File: src/rtl/s2_burst_receiver_if.sv
// Valid/ready word channel between the m2 burst master and the s2 burst receiver.
interface s2_burst_receiver_if #(
    parameter int DATA_W = 16
);
    logic [DATA_W-1:0] data;
    logic              valid;
    logic              ready;

    modport master (output data, output valid, input ready);
    modport slave  (input data, input valid, output ready);
endinterface

File: src/rtl/s2_burst_receiver.sv
// Burst receiver: buffers BURST_LEN words, checks word n == n+1, then drains via a read port.
// Optional partial-burst discard after TIMEOUT idle cycles when RX_TIMEOUT_EN is defined.
module s2_burst_receiver #(
    parameter int DATA_W    = 16,
    parameter int BURST_LEN = 8,
    parameter int CNT_W     = 3,
    parameter int TIMEOUT   = 16
) (
    input  logic                clk,
    input  logic                rst,
    s2_burst_receiver_if.slave  bus,
    input  logic                rd_en,
    output logic [DATA_W-1:0]   rd_data,
    output logic                rd_valid,
    output logic                burst_done,
    output logic                seq_err,
    output logic [7:0]          err_cnt,
    output logic                timeout_pulse
);

    typedef enum logic {RECV, DRAIN} state_t;

    localparam logic [CNT_W-1:0] LAST = CNT_W'(BURST_LEN - 1);

    if (BURST_LEN < 2 || BURST_LEN != (1 << CNT_W) || TIMEOUT < 1) begin : g_bad_params
        $error("s2_burst_receiver: BURST_LEN must equal 2**CNT_W (>=2) and TIMEOUT must be >= 1");
    end

    state_t              state_q, state_d;
    logic [CNT_W-1:0]    wcnt_q, wcnt_d;
    logic [CNT_W-1:0]    rcnt_q, rcnt_d;
    logic                ready_q, ready_d;
    logic [DATA_W-1:0]   rd_data_q, rd_data_d;
    logic                rd_valid_q, rd_valid_d;
    logic                burst_done_q, burst_done_d;
    logic                seq_err_q, seq_err_d;
    logic [7:0]          err_cnt_q, err_cnt_d;
    logic [DATA_W-1:0]   mem_q [BURST_LEN];
    logic                mem_wr_en;
    logic                xfer;
    logic [DATA_W-1:0]   exp_word;

`ifdef RX_TIMEOUT_EN
    localparam int IDLE_W = $clog2(TIMEOUT + 1);
    localparam logic [IDLE_W-1:0] IDLE_LAST = IDLE_W'(TIMEOUT - 1);

    logic [IDLE_W-1:0]   idle_q, idle_d;
    logic                timeout_q, timeout_d;
`endif

    assign xfer     = bus.valid & ready_q;
    assign exp_word = DATA_W'(wcnt_q) + DATA_W'(1);

    // NOTE: every signal driven here gets a default first, so no path can infer a latch.
    always_comb begin
        state_d      = state_q;
        wcnt_d       = wcnt_q;
        rcnt_d       = rcnt_q;
        ready_d      = ready_q;
        rd_data_d    = rd_data_q;
        rd_valid_d   = 1'b0;
        burst_done_d = 1'b0;
        seq_err_d    = seq_err_q;
        err_cnt_d    = err_cnt_q;
        mem_wr_en    = 1'b0;
`ifdef RX_TIMEOUT_EN
        idle_d       = '0;
        timeout_d    = 1'b0;
`endif
        case (state_q)
            RECV: begin
                ready_d = 1'b1;
                if (xfer) begin
                    mem_wr_en = 1'b1;
                    if (bus.data != exp_word) begin
                        seq_err_d = 1'b1;
                        if (err_cnt_q != 8'hFF) err_cnt_d = err_cnt_q + 8'd1;
                    end
                    // Final word: leave for DRAIN with ready dropping on the same edge.
                    if (wcnt_q == LAST) begin
                        burst_done_d = 1'b1;
                        wcnt_d       = '0;
                        state_d      = DRAIN;
                        ready_d      = 1'b0;
                    end else begin
                        wcnt_d = wcnt_q + CNT_W'(1);
                    end
                end
`ifdef RX_TIMEOUT_EN
                else if (!bus.valid && wcnt_q != '0) begin
                    if (idle_q == IDLE_LAST) begin
                        wcnt_d    = '0;
                        timeout_d = 1'b1;
                    end else begin
                        idle_d = idle_q + IDLE_W'(1);
                    end
                end
`endif
            end
            DRAIN: begin
                ready_d = 1'b0;
                if (rd_en) begin
                    rd_data_d  = mem_q[rcnt_q];
                    rd_valid_d = 1'b1;
                    if (rcnt_q == LAST) begin
                        rcnt_d  = '0;
                        state_d = RECV;
                        ready_d = 1'b1;
                    end else begin
                        rcnt_d = rcnt_q + CNT_W'(1);
                    end
                end
            end
            default: state_d = RECV;
        endcase
    end

    // NOTE: sequential state uses non-blocking assignments so all flops see pre-edge values.
    always_ff @(posedge clk) begin
        if (rst) begin
            state_q      <= RECV;
            wcnt_q       <= '0;
            rcnt_q       <= '0;
            ready_q      <= 1'b0;
            rd_data_q    <= '0;
            rd_valid_q   <= 1'b0;
            burst_done_q <= 1'b0;
            seq_err_q    <= 1'b0;
            err_cnt_q    <= '0;
        end else begin
            state_q      <= state_d;
            wcnt_q       <= wcnt_d;
            rcnt_q       <= rcnt_d;
            ready_q      <= ready_d;
            rd_data_q    <= rd_data_d;
            rd_valid_q   <= rd_valid_d;
            burst_done_q <= burst_done_d;
            seq_err_q    <= seq_err_d;
            err_cnt_q    <= err_cnt_d;
        end
    end

    // NOTE: the buffer is deliberately not reset; every entry is written before it is read.
    always_ff @(posedge clk) begin
        if (mem_wr_en) mem_q[wcnt_q] <= bus.data;
    end

`ifdef RX_TIMEOUT_EN
    always_ff @(posedge clk) begin
        if (rst) begin
            idle_q    <= '0;
            timeout_q <= 1'b0;
        end else begin
            idle_q    <= idle_d;
            timeout_q <= timeout_d;
        end
    end

    assign timeout_pulse = timeout_q;
`else
    assign timeout_pulse = 1'b0;
`endif

    assign bus.ready  = ready_q;
    assign rd_data    = rd_data_q;
    assign rd_valid   = rd_valid_q;
    assign burst_done = burst_done_q;
    assign seq_err    = seq_err_q;
    assign err_cnt    = err_cnt_q;

endmodule

File: src/flat_wrapper.sv
// flat-port wrapper written by rule: the top's interface ports become plain ports
module s2_burst_receiver_flat 
#(
    parameter int DATA_W    = 16,
    parameter int BURST_LEN = 8,
    parameter int CNT_W     = 3,
    parameter int TIMEOUT   = 16
)
  (clk, rst, rd_en, rd_data, rd_valid, burst_done, seq_err, err_cnt, timeout_pulse, bus_data, bus_valid, bus_ready);
  s2_burst_receiver_if #(.DATA_W(DATA_W)) bus_i ();
  input  logic clk;
  input  logic rst;
  input  logic rd_en;
  output logic [DATA_W-1:0] rd_data;
  output logic rd_valid;
  output logic burst_done;
  output logic seq_err;
  output logic [7:0] err_cnt;
  output logic timeout_pulse;
  input wire logic [$bits(bus_i.data)-1:0] bus_data;
  input wire logic [$bits(bus_i.valid)-1:0] bus_valid;
  output wire logic [$bits(bus_i.ready)-1:0] bus_ready;
  assign bus_i.data = bus_data;
  assign bus_i.valid = bus_valid;
  assign bus_ready = bus_i.ready;
  s2_burst_receiver #(.DATA_W(DATA_W), .BURST_LEN(BURST_LEN), .CNT_W(CNT_W), .TIMEOUT(TIMEOUT)) u_core (.clk(clk), .rst(rst), .bus(bus_i), .rd_en(rd_en), .rd_data(rd_data), .rd_valid(rd_valid), .burst_done(burst_done), .seq_err(seq_err), .err_cnt(err_cnt), .timeout_pulse(timeout_pulse));
endmodule
File: config.mk
export PLATFORM = ihp-sg13g2
export DESIGN_NAME = s2_burst_receiver_flat
export DESIGN_NICKNAME = d
export VERILOG_FILES = /design/src/rtl/s2_burst_receiver_if.sv /design/src/rtl/s2_burst_receiver.sv /design/src/flat_wrapper.sv
export SDC_FILE = /design/constraint.sdc
export NUM_CORES = 1
export LEC_CHECK = 0
export BUFFER_PORTS_ARGS = -buffer_cell sg13g2_buf_4
export CAP_MARGIN = 15
export CORE_AREA = 20 20 206 209
export CTS_CLUSTER_SIZE = 6
export DETAILED_ROUTE_END_ITERATION = 10
export DIE_AREA = 0 0 226 229
export GPL_ROUTABILITY_DRIVEN = 0
export PLACE_DENSITY_LB_ADDON = 0.25
export SYNTH_ARGS = -nofsm -noshare
export SYNTH_HDL_FRONTEND = slang
export SYNTH_SLANG_ARGS = --single-unit
export TNS_END_PERCENT = 1
File: constraint.sdc
create_clock -name clk -period 1.4 [get_ports clk]
set_input_delay 0.14 -clock clk [delete_from_list [all_inputs] [get_ports clk]]
set_output_delay 0.14 -clock clk [all_outputs]
set_load 0.005 [all_outputs]
# After elaboration in Yosys (flattened, before gate mapping)
# Memories as Yosys holds them, arrays and structs flattened. A register that Yosys moved wholly into a read port is not among the register bits.
# Cells that the tools add are included.
[totals] wordCells=42 ramBits=128 n_memories=1 input_bits=20 regBits=19
[op_classes] reduce_logical=6 muxes=17 n_bitwise=2 n_eq_ne=4 add_sub_neg=4
[memory_table] memory="u_core.mem_q" words=8 width=16 rd=1 rd_clocked_by_memory_dff=1 write_ports=1 line_no="s2_burst_receiver.sv:38" source="logic [DATA_W-1:0] mem_q [BURST_LEN];"
[op_table] op="16-bit != test" n=1
[op_table] op="1-bit 2-to-1 mux" n=13
[op_table] op="8-bit by 1-bit adder with 8-bit output, second input constant" n=1
[op_table] op="8-bit != test, second input constant" n=1
[op_table] op="3-bit by 1-bit adder with 3-bit output, second input constant" n=2
[op_table] op="3-bit == test, second input constant" n=2
[op_table] op="3-bit 2-to-1 mux" n=2
[op_table] op="3-bit by 1-bit adder with 4-bit output, second input constant" n=1
[op_table] op="1-bit case mux with 2 select lines" n=2
[op_table] op="2-bit AND reduction" n=2
[op_table] op="4-bit AND reduction" n=1
[op_table] op="2-bit OR reduction" n=2
[op_table] op="3-bit AND reduction" n=1
[op_table] op="1-bit bitwise AND" n=1
[op_table] op="1-bit inverter" n=1

# Longest topological paths before layout
# Gate-level depths: netlist of the first run.
[logic_depth] ltp_word=5 mapped_depth=8 depth_no_buf=5

# Least setup slack after synthesis of the first run
# No wires, ideal clock.
[synth_timing] path_kind="flip-flop to flip-flop" startpoint="register u_core.wcnt_q[1]" endpoint="register u_core.err_cnt_q[0] (netlist: u_core.err_cnt[0])" slack_ns=0.286 arrival_ns=0.992 stages_incl_launch_ff=8 t_required_ns=1.278 synth_period_minus_slack_ns=1.114 cell_sequence="dfrbpq_1 > buf_8 > nand2_2 > mux2_1 > a21o_1 > buf_4 > a221oi_1 > mux2_1"
[synth_via] elab_chain_len=3
[synth_lines] element="from (decl)" line_no="s2_burst_receiver.sv:30" source="logic [CNT_W-1:0] wcnt_q, wcnt_d;"
[synth_lines] element="from (signal assigned)" line_no="s2_burst_receiver.sv:132" source="wcnt_q <= wcnt_d;"
[synth_lines] element="3-bit by 1-bit adder with 4-bit output" line_no="s2_burst_receiver.sv:52" source="assign exp_word = DATA_W'(wcnt_q) + DATA_W'(1);"
[synth_lines] element="16-bit != test" line_no="s2_burst_receiver.sv:75" source="if (bus.data != exp_word) begin"
[synth_lines] element="4-bit AND reduction (no source line)"
[synth_lines] element="to (signal assigned)" line_no="s2_burst_receiver.sv:139" source="err_cnt_q <= err_cnt_d;"
[synth_lines] element="to (decl)" line_no="s2_burst_receiver.sv:37" source="logic [7:0] err_cnt_q, err_cnt_d;"
# No other way between the ends.
# A chain may end at the register's enable or synchronous reset.

# Final worst setup path of the first run
[layout_timing] startpoint="register u_core.ready_q (netlist: u_core.bus.ready)" endpoint="memory u_core.mem_q[1][8]"
[layout_via] elab_chain_len=5
[layout_lines] element="from (decl)" line_no="s2_burst_receiver.sv:32" source="logic ready_q, ready_d;"
[layout_lines] element="from (signal assigned)" line_no="s2_burst_receiver.sv:134" source="ready_q <= ready_d;"
[layout_lines] element="1-bit bitwise AND" line_no="s2_burst_receiver.sv:51" source="assign xfer = bus.valid & ready_q;"
[layout_lines] element="1-bit 2-to-1 mux" line_no="s2_burst_receiver.sv:73" source="if (xfer) begin"
[layout_lines] element="1-bit 2-to-1 mux" line_no="s2_burst_receiver.sv:70" source="case (state_q)"
[layout_lines] element="1-bit 2-to-1 mux" line_no="s2_burst_receiver.sv:145" source="if (mem_wr_en) mem_q[wcnt_q] <= bus.data;"
[layout_lines] element="1-bit 2-to-1 mux (not written as such)" line_no="s2_burst_receiver.sv:145"
[layout_lines] element="to (decl)" line_no="s2_burst_receiver.sv:38"
# No other way between the ends.

==> impl_metrics.json, run 1 <==
{
  "status": "complete, but fails checks",
  "violations": "fanout limit",
  "initial_core_util_pct": 41.4,
  "arrival_ps": 1550,
  "hold_class": "input port to flop",
  "detail-route-antenna-nets": 0,
  "synth_seq_area_share_pct": 56.0,
  "max_freq_mhz": 769,
  "die_y_um": 229,
  "fin_area_sq_um": 17500,
  "startpoint_type": "flop",
  "grt_use_metal3_pct": 10.4,
  "cts_buffers": 49,
  "cap_violations": 0,
  "ys_ff_latch": 163,
  "drt_iter0_drc": 204,
  "grt_use_metal2_pct": 16.5,
  "rsz0062_at_grt": "true",
  "finalHoldViolations": 0,
  "clk_path_buf_depth": 3,
  "synth_cell_types": 35,
  "irDropWorstVdd_uv": 12100,
  "finalCritPeriodShare_pct": 92.9,
  "worst_pin_slew_ps": 300,
  "fin_total_pwr_mw": 12.6,
  "drt_wl_total_um": 24500,
  "place_area_sq_um": 16000,
  "grt-busiest-layer": "Metal2",
  "layout.filler_cells": 1867,
  "tns_ps": 0,
  "dp.cells": 777,
  "die_w_um": 226,
  "htreeDepth": 5,
  "firstDrtPassIters": 4,
  "power_density_nw_per_um2": 721,
  "p_leak_nw": 1180,
  "syn_inst": 556,
  "grt_use_total_pct": 6.54,
  "use_metal4_pct": 0,
  "relSlewSlack_pct": 88.0,
  "drv_fanout": 1,
  "port_buffers": 47,
  "coreArea_sq_um": 34400,
  "syn2layout_area_growth_pct": 22.9,
  "clk_pin_slew_worst_paths_ps": 30,
  "layout_commonest_cell": "tiehi",
  "rows": 49,
  "antenna_found_initial": 0,
  "crit_required_ps": 1650,
  "route.detailed.drc": 0,
  "grt_first_pass_wirelength_um": 38200,
  "cts_tree": "built",
  "grt_max_degree": 17,
  "clkLatencyLatePin_ps": 370,
  "place_hpwl_um": 18300,
  "dieArea_sq_um": 51800,
  "root_buffer": "buf_8",
  "wl_per_cell_um": 29.4,
  "finalClockSkew_ps": 6.43,
  "vias": 4681,
  "layout_setup_ws_ps": 99.3,
  "ys.flop_type": "dfrbpq_1",
  "drive_gt1_share_pct": 16.9,
  "final_cell_mix": "tiehi, dfrbpq_1, mux2_1",
  "worst-path-max-fanout": 6,
  "nWellTaps": 0,
  "setup_viol": 0,
  "ios": 49,
  "netlist_area_sq_um": 14200,
  "ys_warn_count": 1,
  "first_global_vias": 5257,
  "maxSlewViolCount": 0,
  "worstSetupPathType": "flop to flop",
  "cp-end-kind": "flop",
  "routed_via_density": 5.63,
  "synth.avg_cell_area_sq_um": 25.6,
  "overflow": 0,
  "n_antenna_cell": 0,
  "nNetsFinal": 851,
  "clock_sinks": 163,
  "finalCriticalPeriod_ps": 1300,
  "place_ws_ps": 12.3,
  "final-instance-count-excl-fill": 832
}
==> path summary, 6_finish.rpt <==
kind | startpoint | end | slack, ps | cells after the start
setup / recovery | u_core.bus.ready$_SDFF_PP0_ | u_core.mem_q[1][8]$_DFFE_PP_ | 100 | 6
setup reg to reg | u_core.bus.ready$_SDFF_PP0_ | u_core.mem_q[1][8]$_DFFE_PP_ | 100 | 6
hold reg to reg | u_core.seq_err$_SDFFE_PP0P_ | u_core.seq_err$_SDFFE_PP0P_ | 290 | 2
hold / removal | rd_en | u_core.bus.ready$_SDFF_PP0_ | 80 | 4
==> cells by family (layout without fill, tap and decap cells) <==
kind of cell / count (synthesis) / after routing / synth area share (%)
other cells: 2 / 164 / 0.102
simple gates: 115 / 115 / 7.28
mux: 182 / 182 / 27.8
buf+inv: 64 / 178 / 6.50
compound gates: 22 / 22 / 1.49
xor+xnor: 8 / 8 / 0.815
flops: 163 / 163 / 56.0
==> sequential cells by signal, summed over array words and instances (netlist names), 3 cells and up <==
register and flops:
u_core.err_cnt 8, u_core.mem_q 128, u_core.rcnt_q 3, u_core.rd_data 16
u_core.wcnt_q 3
==> worst max-delay path: stages, from the launching register on <==
cell	delay [ps]
dfrbpq_1	200
nand3b_1	120
buf_4	110
or2_1	160
nor3_2	130
buf_1	240
mux2_1	210
==> power by group <==
part           total (mW)  internal [mW]  switching [mW]
Sequential           7.04           6.89           0.156
Combinational       0.677          0.412           0.264
Clock                4.90           3.39            1.51
==> through the flow <==
step / hold slack (ps) / utilization (%)
CTS: 54.1 / 50.8
detailed placement: 285 / 46.4
global placement: 286 / 46.4
floorplan: 257 / -
finish: 79.5 / 50.9
global route: 66.0 / 50.9
==> Yosys cell counts (all sizes together), types with 2 or more instances <==
| cell | instances | area [sq um] |
|---|---|---|
| a21o | 2 | 25.4 |
| a21oi | 14 | 127 |
| and2 | 4 | 36.3 |
| and3 | 2 | 25.4 |
| buf | 57 | 887 |
| dfrbpq | 163 | 7990 |
| inv | 7 | 38.1 |
| mux2 | 150 | 2740 |
| mux4 | 32 | 1220 |
| nand2 | 7 | 54.4 |
| nand3 | 5 | 45.4 |
| nand4 | 5 | 54.4 |
| nor2 | 48 | 352 |
| nor2b | 8 | 72.6 |
| nor3 | 26 | 243 |
| nor4 | 5 | 98.0 |
| o21ai | 5 | 45.4 |
| or2 | 3 | 29.0 |
| xnor2 | 5 | 72.6 |
| xor2 | 3 | 43.5 |
==> final cells by class <==
cell class	instances	area, sq um	share of cell area (%)
Multi-Input combinational cell	327	5320	30.4
Timing Repair Buffer	119	1450	8.30
Inverter	7	38.1	0.218
Clock inverter	3	16.3	0.0933
Sequential cell	163	7990	45.6
Tie cell	164	1190	6.80
Clock buffer	49	1500	8.59
==> layer usage <==
layer   vias up  wire [um]
Metal1     2536          -
Metal2     2103      13200
Metal3       42      10900
Metal4        0        377
Metal5        -          0
==> timing repair <==
item                                    4_1_cts  5_1_grt
hold buffers                                  1        0
endpoints found under the setup margin        0       65
resized for setup                             0        1
endpoints found under the hold margin         4        0
setup buffers                                 0        2
No activity file was read; power rests on OpenSTA's default activity.
==> run 2, diff against run 1 <==
CORE_AREA = 20 20 199 202   (was 20 20 206 209)
CTS_CLUSTER_DIAMETER = 150   (was default)
DIE_AREA = 0 0 219 222   (was 0 0 226 229)
==> impl_metrics.json, run 2 (synthesized netlist as in run 1, its figures left out) <==
{
  "status": "complete, but fails checks",
  "violations": "fanout limit",
  "clk_path_buf_depth": 3,
  "largest_register": "u_core.mem_q",
  "p_leak_nw": 1020,
  "grt_use_metal3_pct": 11.7,
  "drt_wl_total_um": 24600,
  "grt_use_metal2_pct": 16.7,
  "htreeDepth": 5,
  "grt_use_total_pct": 6.95,
  "cts_tree": "built",
  "max_freq_mhz": 758,
  "setup_viol": 0,
  "grt_first_pass_wirelength_um": 38100,
  "r2r_slack_ps": 80,
  "worstReg2RegEnd": "u_core.mem_q[2][14]$_DFFE_PP_",
  "die_w_um": 219,
  "finalHoldViolations": 0,
  "layout_commonest_cell": "tiehi",
  "rows": 47,
  "hold_class": "input port to flop",
  "drv_fanout": 1,
  "worst-path-max-fanout": 5,
  "antenna_found_initial": 0,
  "port_buffers": 47,
  "wl_per_cell_um": 29.5,
  "crit_chain": "nand3b_1, buf_1, nor4_2, buf_2, buf_4, mux2_2",
  "overflow": 0,
  "min_to": "u_core.bus.ready$_SDFF_PP0_",
  "relSlewSlack_pct": 88.2,
  "ios": 49,
  "finalCriticalPeriod_ps": 1320,
  "detail-route-antenna-nets": 0,
  "finalCritPeriodShare_pct": 94.2,
  "final_cell_mix": "tiehi, dfrbpq_1, mux2_1",
  "routed_via_density": 5.79,
  "cp-end-kind": "flop",
  "initial_core_util_pct": 44.9,
  "first_global_vias": 5352,
  "layout_setup_ws_ps": 81.2,
  "startpoint_type": "flop",
  "crit_required_ps": 1650,
  "largest_register_ffs": 128,
  "drive_gt1_share_pct": 16.8,
  "coreArea_sq_um": 31700,
  "worstRegToRegCells": 6,
  "fin_area_sq_um": 17500,
  "place_ws_ps": 52.1,
  "cts_buffers": 49,
  "dieArea_sq_um": 48600,
  "final-instance-count-excl-fill": 833,
  "nWellTaps": 0,
  "post-route-util_pct": 55.2,
  "slowest_delay_ps": 210,
  "hold_start": "rd_en",
  "grt_max_degree": 17,
  "hold_depth": 4,
  "worstReg2RegStart": "u_core.state_q$_SDFF_PP0_",
  "clock_sinks": 163,
  "irDropWorstVdd_uv": 7690,
  "clk_pin_slew_worst_paths_ps": 30,
  "dp.cells": 776,
  "die_y_um": 222,
  "place_area_sq_um": 15900,
  "place_hpwl_um": 18200,
  "drt_iter0_drc": 138,
  "worst_pin_slew_ps": 295,
  "arrival_ps": 1570,
  "route.detailed.drc": 0,
  "vias": 4821,
  "clkLatencyLatePin_ps": 370,
  "worst_path_max_delay_cell": "dfrbpq_1",
  "finalClockSkew_ps": 6.60,
  "use_metal4_pct": 0,
  "power_density_nw_per_um2": 722,
  "n_antenna_cell": 0,
  "nNetsFinal": 852,
  "maxSlewViolCount": 0,
  "worstSetupPathType": "flop to flop",
  "cap_violations": 0,
  "syn2layout_area_growth_pct": 22.9,
  "grt-busiest-layer": "Metal2",
  "root_buffer": "buf_8",
  "layout.filler_cells": 1613,
  "firstDrtPassIters": 4
}
-- run 2: cell type report --
cell class                      count  area, sq um  share of cell area, %
Clock buffer                       49         1500                   8.59
Clock inverter                      3         16.3                 0.0933
Inverter                            7         38.1                  0.218
Multi-Input combinational cell    327         5340                   30.5
Sequential cell                   163         7990                   45.6
Tie cell                          164         1190                   6.80
Timing Repair Buffer              120         1430                   8.18
-- run 2: worst max-delay path by stage --
stage,endpoint,from
floorplan,u_core.err_cnt[0]$_SDFFE_PP0P_,u_core.wcnt_q[1]$_SDFFE_PP0P_
CTS,u_core.mem_q[2][5]$_DFFE_PP_,u_core.state_q$_SDFF_PP0_
finish,u_core.mem_q[2][14]$_DFFE_PP_,u_core.state_q$_SDFF_PP0_
global route,u_core.mem_q[2][12]$_DFFE_PP_,u_core.state_q$_SDFF_PP0_
global placement,u_core.mem_q[2][5]$_DFFE_PP_,u_core.state_q$_SDFF_PP0_
detailed placement,u_core.mem_q[2][2]$_DFFE_PP_,u_core.state_q$_SDFF_PP0_
-- run 2: metal layers --
layer,vias up,routed length [um]
Metal1,2535,-
Metal2,2245,12800
Metal3,41,11600
Metal4,0,226
Metal5,-,0
-- run 2: repair_timing --
action,4_1_cts,5_1_grt
resized for setup,0,5
hold endpoints to repair,5,0
endpoints found under the setup margin,0,31
hold buffers,2,0
setup buffers,0,3
-- run 2: worst max-delay path: cells and delay by family, from the launching register on --
kind | cells | cell delay, ps
buffers and inverters | 3 | 440
AND/OR/NAND/NOR | 2 | 360
flip-flops | 1 | 210
multiplexers | 1 | 180
-- run 2: where the power goes --
| group | internal, mW | switching [mW] |
|---|---|---|
| Combinational | 0.416 | 0.276 |
| Clock | 3.39 | 1.51 |
| Sequential | 6.89 | 0.156 |
-- run 2: stage by stage --
step | setup TNS [ps] | hold WS, ps | power [mW]
after floorplan | 0 | 257 | 7.59
after global placement | 0 | 289 | 7.74
after detailed placement | 0 | 296 | 7.77
after CTS | 0 | 42.6 | 12.7
after global routing | -95.3 | 60.9 | 13.0
final | 0 | 64.5 | 12.6
